File: src/rtl/xs3_pkg.sv
// Shared types and constants for the serial excess-3 decoder.
package xs3_pkg;

    typedef enum logic [1:0] {
        IDLE,
        SHIFT,
        HOLD
    } state_t;

    localparam logic [3:0] XS3_OFFSET = 4'd3;
    localparam logic [3:0] XS3_MIN    = 4'h3;
    localparam logic [3:0] XS3_MAX    = 4'hC;

    // Number of serial bits in one frame of nDigits excess-3 digits.
    function automatic int frameLen(input int nDigits);
        return 4 * nDigits;
    endfunction

endpackage

File: src/rtl/xs3_digit_decode.sv
// Combinational decode of one excess-3 code into a BCD digit plus an invalid-code flag.
module xs3_digit_decode
    import xs3_pkg::*;
(
    input  logic [3:0] code_i,
    output logic [3:0] bcd_o,
    output logic       err_o
);

    // Codes 3..C map to 0..9; the six unused codes decode to zero and raise the flag.
    always_comb begin
        bcd_o = 4'h0;
        err_o = 1'b1;
        if ((code_i >= XS3_MIN) && (code_i <= XS3_MAX)) begin
            bcd_o = code_i - XS3_OFFSET;
            err_o = 1'b0;
        end
    end

endmodule

File: src/rtl/xs3_serial_decoder.sv
// Bit-serial excess-3 to packed BCD decoder with a valid/ready output handshake.
module xs3_serial_decoder
    import xs3_pkg::*;
#(
    parameter int NDIGITS = 2
) (
    input  logic                   clk,
    input  logic                   rst,
    input  logic                   ser_in,
    input  logic                   ser_valid,
    output logic                   ser_ready,
    input  logic                   sync,
    output logic [4*NDIGITS-1:0]   bcd_out,
    output logic [NDIGITS-1:0]     digit_err,
    output logic                   code_err,
    output logic                   out_valid,
    input  logic                   out_ready
);

    localparam int FRAME_BITS = frameLen(NDIGITS);
    localparam int CNT_W      = $clog2(FRAME_BITS);
    localparam logic [CNT_W-1:0] LAST_BIT = CNT_W'(FRAME_BITS - 1);

    state_t                  state_q;
    logic [CNT_W-1:0]        bitCnt_q;
    logic [FRAME_BITS-1:0]   shiftReg_q;
    logic [FRAME_BITS-1:0]   shiftReg_d;
    logic                    serReady_q;
    logic                    outValid_q;
    logic [4*NDIGITS-1:0]    bcd_q;
    logic [NDIGITS-1:0]      digitErr_q;
    logic                    codeErr_q;
    logic [4*NDIGITS-1:0]    decBcd;
    logic [NDIGITS-1:0]      decErr;

    // Bits arrive LSB first, digit 0 first, so shifting right leaves the first bit at position 0.
    assign shiftReg_d = {ser_in, shiftReg_q[FRAME_BITS-1:1]};

    // Decode the word as it will look once the incoming bit is shifted in, so the last bit's edge captures a complete frame.
    for (genvar g = 0; g < NDIGITS; g++) begin : g_digit
        xs3_digit_decode u_decode (
            .code_i (shiftReg_d[4*g +: 4]),
            .bcd_o  (decBcd[4*g +: 4]),
            .err_o  (decErr[g])
        );
    end

    // Frame FSM: collect bits, capture decoded results on the last bit, then hold until downstream takes them.
    always_ff @(posedge clk or posedge rst) begin
        if (rst) begin
            state_q    <= IDLE;
            bitCnt_q   <= '0;
            shiftReg_q <= '0;
            serReady_q <= 1'b1;
            outValid_q <= 1'b0;
            bcd_q      <= '0;
            digitErr_q <= '0;
            codeErr_q  <= 1'b0;
        end else begin
            case (state_q)
                IDLE, SHIFT: begin
                    if (sync) begin
                        state_q    <= IDLE;
                        bitCnt_q   <= '0;
                        shiftReg_q <= '0;
                    end else if (ser_valid) begin
                        shiftReg_q <= shiftReg_d;
                        if (bitCnt_q == LAST_BIT) begin
                            state_q    <= HOLD;
                            bitCnt_q   <= '0;
                            serReady_q <= 1'b0;
                            outValid_q <= 1'b1;
                            bcd_q      <= decBcd;
                            digitErr_q <= decErr;
                            codeErr_q  <= |decErr;
                        end else begin
                            state_q  <= SHIFT;
                            bitCnt_q <= bitCnt_q + CNT_W'(1);
                        end
                    end
                end
                HOLD: begin
                    if (out_ready) begin
                        state_q    <= IDLE;
                        serReady_q <= 1'b1;
                        outValid_q <= 1'b0;
                    end
                end
                default: begin
                    state_q <= IDLE;
                end
            endcase
        end
    end

    assign ser_ready = serReady_q;
    assign out_valid = outValid_q;
    assign bcd_out   = bcd_q;
    assign digit_err = digitErr_q;
    assign code_err  = codeErr_q;

endmodule

File: config.mk
export PLATFORM = asap7
export DESIGN_NAME = xs3_serial_decoder
export DESIGN_NICKNAME = d
export VERILOG_FILES = /design/src/rtl/xs3_pkg.sv /design/src/rtl/xs3_digit_decode.sv /design/src/rtl/xs3_serial_decoder.sv
export SDC_FILE = /design/constraint.sdc
export NUM_CORES = 1
export LEC_CHECK = 0
export ABC_AREA = 0
export BUFFER_PORTS_ARGS = -buffer_cell BUFx2_ASAP7_75t_R
export CORE_UTILIZATION = 55
export CORNER = TC
export DETAILED_ROUTE_END_ITERATION = 8
export PLACE_DENSITY = 0.82
export SLEW_MARGIN = 25
export SYNTH_ARGS = -nofsm -noshare
export SYNTH_HDL_FRONTEND = slang
export SYNTH_HIERARCHICAL = 1
export SYNTH_MINIMUM_KEEP_SIZE = 0
export SYNTH_SLANG_ARGS = --single-unit
File: constraint.sdc
# times in ps, capacitances in fF
create_clock -name clk -period 350 [get_ports clk]
set_clock_uncertainty 15 [all_clocks]
set_input_delay 17.5 -clock clk [delete_from_list [all_inputs] [get_ports clk]]
set_output_delay 17.5 -clock clk [all_outputs]
set_load 1 [all_outputs]
-- After elaboration in Yosys (flattened, before gate mapping)
Index checks and enable logic that the tools add are counted.
W data, S select, Z words.
- bits in registers: 26
- input port bits: 6
- output and inout port bits: 13
- logic and storage cells: 59
- add/subtract/negate cells: 3
- magnitude comparators: 4
- equality and inequality tests: 8
- multiplexer cells: 24
- bitwise gates (word level): 1
- reductions and logical operators: 11
- operator list (kind ; count):
    $mux W8 ; 2
    $mux W1 ; 10
    $mux W3 ; 3
    $ge A4 B2 Y1 const B ; 2
    $le A4 B4 Y1 const B ; 2
    $mux W2 ; 4
    $mux W4 ; 2
    $ne A2 B2 Y1 const B ; 4
    $sub A4 B2 Y4 const B ; 2
    $reduce_and A5 Y1 ; 1
    $pmux W1 S2 ; 2
    $pmux W2 S2 ; 1
    $reduce_and A2 Y1 ; 2
    $reduce_and A4 Y1 ; 1
    $reduce_bool A2 Y1 ; 2
    $reduce_or A2 Y1 ; 2
    $add A3 B1 Y3 const B ; 1
    $eq A3 B3 Y1 const B ; 1
    $ne A3 B3 Y1 const B ; 1
    $eq A2 B1 Y1 const B ; 1
    $eq A2 B2 Y1 const B ; 1
    $logic_and A1 B1 Y1 ; 2
    $logic_not A2 Y1 ; 1
    $not A1 Y1 ; 1

-- Longest topological paths before layout
Gate-level depths: netlist (run 1).
- depth in word-level cells: 5
- depth in mapped cells: 6
- depth with buffers taken out: 6

-- Hierarchy
The synthesis (run 1) kept the hierarchy.
- by module, submodules not included (module ; instances ; cells an instance ; area an instance (sq um) ; seq. area each (sq um)):
    xs3_serial_decoder ; 1 ; 110 ; 16.811 ; 9.477
    xs3_digit_decode ; 2 ; 16 ; 1.589 ; 0.000

-- Worst setup path after synthesis (run 1)
Ideal clock, no wire load.
- path kind: reg-to-reg
- from: register shiftReg_q[5]
- to: register codeErr_q, in the netlist code_err
- setup time: 8.3 ps
- arrival: 210.4 ps
- required time: 326.7 ps
- path slack: 116.2 ps
- cell stages (with the launch flop): 6
- path buffers: 0
- clock period less this slack: 233.8 ps
- path through: DFFASRHQNx1 -> INVx1 -> OR2x2 -> AO22x2 -> OR5x1 -> OA21x2
- word-level cells in the longest chain between the ends: 4
- elaborated cells between the ends (all ways): 5
- those cells by class: order compare (2); mux (1); reduce/logical (2)
- ends and longest elaborated chain (what ; RTL line ; text):
    from (decl) ; xs3_serial_decoder.sv:26 ; logic [FRAME_BITS-1:0] shiftReg_q;
    from (signal assigned) ; xs3_serial_decoder.sv:67 ; shiftReg_q <= shiftReg_d;
    $ge A4 B2 Y1 or $le A4 B4 Y1 (tied branches) ; xs3_digit_decode.sv:14 ; if ((code_i >= XS3_MIN) && (code_i <= XS3_MAX)) begin
    $logic_and A1 B1 Y1 (*) ; xs3_digit_decode.sv:14 ;
    $mux W1 (*) ; xs3_digit_decode.sv:14 ;
    net decErr[1] ; xs3_serial_decoder.sv:34 ; logic [NDIGITS-1:0] decErr;
    $reduce_or A2 Y1 (*) ; xs3_serial_decoder.sv:75 ; codeErr_q <= |decErr;
    to (signal assigned) ; xs3_serial_decoder.sv:75 ;
    to (decl) ; xs3_serial_decoder.sv:32 ; logic codeErr_q;
Mark *: on every way through the listed nets, which the timed path passes. The rest lies on a longest branch.
A chain may end at the register's enable or synchronous reset.

-- Worst setup path after layout (run 1)
- from: register state_q[1]
- to: register bcd_q[2], in the netlist bcd_out[2]
- word-level cells in the longest chain between the ends: 3
- elaborated cells between the ends (all ways): 4
- those cells by class: eq/ne (1); reduce/logical (3)
- ends and longest elaborated chain (what ; RTL line ; text):
    from (decl) ; xs3_serial_decoder.sv:24 ; state_t state_q;
    from (signal assigned) ; xs3_serial_decoder.sv:51 ; state_q <= IDLE;
    from (signal assigned) ; xs3_serial_decoder.sv:63 ; state_q <= IDLE;
    from (signal assigned) ; xs3_serial_decoder.sv:69 ; state_q <= HOLD;
    $eq A2 B1 Y1 or $logic_not A2 Y1 (tied branches) ; xs3_serial_decoder.sv:60 ; case (state_q)
    $reduce_or A2 Y1 (*) ; xs3_serial_decoder.sv:60 ;
    $reduce_and A4 Y1 (no line) (*) ; -- ;
    to (signal assigned) ; xs3_serial_decoder.sv:56 ; bcd_q <= '0;
    to (signal assigned) ; xs3_serial_decoder.sv:73 ; bcd_q <= decBcd;
    to (decl) ; xs3_serial_decoder.sv:30 ; logic [4*NDIGITS-1:0] bcd_q;
Every way passes the cells marked *; elsewhere a longest branch is shown, timed or not.

==> out/metrics.yaml, run 1 <==
clocking:
  htree_levels: 1
  clock_latency_ps: 50
  cts.sinks: 25
  cts.clk_slew.worst_paths_ps: 42
  cts_hold_buf: 7
  post-cts-setup-buffers: 0
  cts_resized: 0
  cts-buffers-inserted: 3
  cts_tree: "built"
  clockBufferDepth: 2
  cts_root_buffer: "BUFx2"
drt:
  antenna_left: 0
  vias: 1404
  drtPass1Iterations: 2
  wire_per_inst_um: 1.39
  via_per_inst: 6.00
  wl_um: 325
  drc: 0
  drt_iter0_drc: 33
global_routing:
  grt_pass1_vias: 1314
  grt_pass1_wl_um: 559
  grt.overflow.total: 0
  grt.total_usage: 0.0649
  grt_max_degree: 26
floorplan:
  die_x_um: 8.03
  fp.dieH_um: 8.03
  ioPinCount: 19
  core_um2: 35.6
  start_util: 0.561
  die-area_um2: 64.4
  rows: 22
status:
  status: "finished, final reports clean"
setup_path:
  worst-setup-path-type: "flop to flop"
  worstRegToRegCells: 3
  cp_data_arrival_time_ps: 292
  cp_max_fo: 12
  startpoint: "state_q[1]"
  end_kind: "flop"
  r2r-start: "state_q[1]"
  cp-start-kind: "flop"
  critPathRequiredTime_ps: 370
layout:
  antenna_cells: 0
  final_common_cell: "BUFx2"
  final_cells: 234
  most-common-layout-cells: "BUFx2 (28), INVx1 (27), DFFASRHQNx1 (25), TIEHIx1 (25), OA21x2 (13)"
  final_nets: 197
  syn_to_final_growth_pct: 20.3
  final_util: 0.675
  drive_above_1_share: 0.358
placed_design:
  port_buffers: 18
  dp_cells: 223
  place_congestion: 0.465
  pre_cts_ws_ps: 87.1
  dpl.hpwl_um: 242
logic_synthesis:
  synthTopCellsByArea: "DFFASRHQNx1 (47%), OA21x2 (6.6%), INVx1 (5.9%)"
  ys_seq_area_frac: 0.474
  synth_simple_gate_area_share: 0.204
  synth-compound-area-share: 0.225
  syn_inst: 142
  syn_area_um2: 20.0
  synth_comb_area_leader: "compound AO/OA/AOI/OAI gates"
  yosysTopAreaCell: "DFFASRHQNx1"
  synth_seq_cells: 25
  synth.distinct_cells: 29
  avgSynthCellArea_um2: 0.141
  synth_xor_area_frac: 0
  yosysWarnings: 34
  synthDominantCellAreaShare: 0.474
  synthAdderAreaFrac: 0
worst_hold_path:
  min_from: "ser_valid"
  holdCritPathClass: "primary input to flop"
  hold_depth: 4
timing:
  finalCritPeriodShare: 0.777
  fin_tns_setup_ps: 0
  fin_crit_ps: 272
  drv_slew: 0
  relSlewSlack: 0.352
  tightest_slew_ps: 207
  setup_viol: 0
  setup_ws_ps: 78.1
  fmax_ghz: 3.68
  hold_violations: 0
  rsz0062_at_grt: "false"
pwr:
  vdd_drop_max_mv: 2.59
  finalPower_uw: 167
  p_per_area_nw_per_um2: 6930
  p_leak_uw: 0.0170
job:
  cap_viol_max_count: 0
## registers in the layout, summed over array words and instances (netlist names)
register and count:
bcd_out 8, bitCnt_q 3, code_err 1, digit_err 2
out_valid 1, ser_ready 1, shiftReg_q 7, state_q 2
## critical path, stage by stage (launching register included)
cell	delay, ps
DFFASRHQNx1	78
OA21x2	55
AND4x1	70
OA21x2	35
## report_power, final
part           internal (µW)  total (µW)  switching, µW
Clock                   20.9        45.9           25.0
Sequential              69.4        75.1           5.68
Combinational           22.0        45.7           23.7
## worst paths after layout
kind	to	slack [ps]
max	bcd_out[2]	78
min in group asynchronous	bcd_out[6]	16
min reg2reg	shiftReg_q[6]	41
max in group asynchronous	ser_ready	224
min	state_q[0]	5
max reg2reg	bcd_out[2]	78
## synthesized netlist by cell type, drive strengths merged
cell and instances:
AND2 6, AND3 4, AND4 6, AO21 10, AO22 2, AOI21 1
AOI211 2, BUF 5, DFFASRHQN 25, INV 30, NAND2 5, NOR2 6
OA21 13, OA211 2, OAI21 2, OAI22 7, OR2 2, OR3 2
OR4 10, OR5 1, TIEHI 1
## layer usage
metal,global-route usage,vias to the layer above,routed length [µm]
M7,0,-,0
M1,-,553,-
M5,0.0231,0,11
M4,0.0170,14,22
M2,0.149,762,123
M3,0.129,75,168
M6,0,0,0
## stage by stage
stage	hold WS (ps)	instance area, µm²
2_1_floorplan	-1.13	21.0
3_3_place_gp	17.9	23.1
3_5_place_dp	18.3	23.1
4_1_cts	2.20	24.0
5_1_grt	3.77	24.0
6_report	5.29	24.0
## cell families after synthesis
| group | count (synthesis) |
|---|---|
| AO/OA/AOI/OAI | 39 |
| AND/OR/NAND/NOR | 42 |
| buffers and inverters | 35 |
| other | 1 |
| flip-flops | 25 |
## final cells by class
type,count,area [µm²]
Fill cell,165,11.6
Clock buffer,4,0.423
Multi-Input combinational cell,81,8.59
Inverter,30,1.36
Tie cell,25,1.09
Tap cell,44,1.28
Timing Repair Buffer,25,1.82
Sequential cell,25,9.48
Note: power is estimated with default switching activity, not from simulation.
==> inputs of run 2 (changes only) <==
clock period = 284 ps   (was 350 ps; I/O delays follow)
==> run 2 against run 1 <==
Compared with the run above: clock power down 4.6%; critical path depth up 1; total power up 17%; critical endpoint is now state_q[1].
==> out/metrics.yaml, run 2 (synthesis gave the netlist of run 1 again) <==
layout:
  drive_above_1_share: 0.381
  final_nets: 204
  fin_area_um2: 24.5
  most-common-layout-cells: "BUFx2 (34), INVx1 (27), DFFASRHQNx1 (25), TIEHIx1 (25), OA21x2 (13)"
  syn_to_final_growth_pct: 22.3
  final_common_cell: "BUFx2"
  multiInputGateArea_um2: 8.59
  antenna_cells: 0
  final_cells: 241
  largest_reg_flops: 8
  fill_cells: 192
  seq_area_um2: 9.48
  final_util: 0.687
pwr:
  p_per_area_nw_per_um2: 7970
  p_leak_uw: 0.0173
  vdd_drop_max_mv: 3.03
placed_design:
  pre_cts_ws_ps: 42.8
  port_buffers: 18
  dpl.hpwl_um: 240
  dpl_cell_area_um2: 23.3
  dp_cells: 225
  place_congestion: 0.464
drt:
  drt-m2-wl_um: 134
  via_per_inst: 5.95
  drtPass1Iterations: 2
  drt_iter0_drc: 46
  wire_per_inst_um: 1.42
  drc: 0
  m3_length_um: 171
  vias: 1433
  antenna_left: 0
  wl_um: 343
  wl_m4_um: 23
global_routing:
  grt.total_usage: 0.0689
  grt_max_degree: 17
  grt_pass1_wl_um: 589
  grt_pass1_vias: 1362
  grt.overflow.total: 0
timing:
  drv_slew: 0
  fin_tns_setup_ps: 0
  fmax_ghz: 4.03
  setup_viol: 0
  rsz0062_at_grt: "false"
  tightest_slew_ps: 103
  setup_ws_ps: 36.0
  hold_violations: 0
  relSlewSlack: 0.678
  finalCritPeriodShare: 0.873
  fin_crit_ps: 248
clocking:
  cts_resized: 0
  cts_root_buffer: "BUFx2"
  clock_latency_ps: 49
  cts-buffers-inserted: 3
  cts.clk_slew.worst_paths_ps: 39
  cts_hold_buf: 12
  cts_tree: "built"
  post-cts-setup-buffers: 0
  htree_levels: 1
  cts.sinks: 25
  clockBufferDepth: 2
job:
  cap_viol_max_count: 0
floorplan:
  die_x_um: 8.03
  fp.dieH_um: 8.03
  ioPinCount: 19
  rows: 22
  die-area_um2: 64.4
  start_util: 0.561
  core_um2: 35.6
setup_path:
  cp_max_fo: 13
  cp-start-kind: "flop"
  r2r-start: "bitCnt_q[0]"
  worst-setup-path-type: "flop to flop"
  crit_chain: "OR3x2 > OR3x1 > OAI21x1 > BUFx2"
  critPathRequiredTime_ps: 307
  cp_data_arrival_time_ps: 271
  crit_slowest_cell: "DFFASRHQNx1"
  slowest_delay_ps: 82
  end_kind: "flop"
  startpoint: "bitCnt_q[0]"
worst_hold_path:
  holdCritPathClass: "primary input to flop"
  min_from: "ser_in"
status:
  status: "finished, final reports clean"
[run 2: changes by cell type in the layout (fill, tap and decap cells not counted)]
cell,change
BUFx10,-1
BUFx2,+6
BUFx3,+2
[run 2: final timing paths]
| check | to | slack [ps] | cells after the start |
|---|---|---|---|
| setup / recovery | state_q[1] | 36 | 4 |
| hold / removal | shiftReg_q[7] | 3 | 4 |
| setup reg to reg | state_q[1] | 36 | 4 |
| hold reg to reg | shiftReg_q[6] | 38 | 1 |
| max in group asynchronous | bcd_out[4] | 183 | 7 |
| min in group asynchronous | ser_ready | 15 | 6 |
[run 2: final cells by class]
class,instances,area share
tie,25,0.0447
multi-input combinational,81,0.351
sequential,25,0.388
inverter,30,0.0555
timing repair buffer,32,0.0966
tap,44,0.0525
clock buffer,4,0.0119
[run 2: stage by stage]
stage	power (µW)	hold WS, ps
global placement	150	13.5
global route	203	1.02
CTS	196	0.407
detailed placement	151	14.6
floorplan	134	-4.43
finish	195	2.68
[run 2: critical path, delay by kind of cell (launching register included)]
| family | cells | cell delay, ps |
|---|---|---|
| simple gates | 2 | 107 |
| flops | 1 | 82 |
| buf+inv | 1 | 19 |
| compound gates | 1 | 11 |
[run 2: report_power, final]
part | switching [µW] | total, µW | leakage [µW] | internal, µW
Clock | 29.4 | 43.8 | 0.000273 | 14.4
Combinational | 30.1 | 58.6 | 0.0133 | 28.5
Sequential | 6.96 | 92.5 | 0.00375 | 85.5
Total | 66.5 | 195 | 0.0173 | 128
[run 2: layer usage]
metal / global-route usage / share of wire
M6: 0 / 0
M2: 0.158 / 0.39
M4: 0.0151 / 0.067
M5: 0.0278 / 0.038
M3: 0.136 / 0.50
M7: 0 / 0
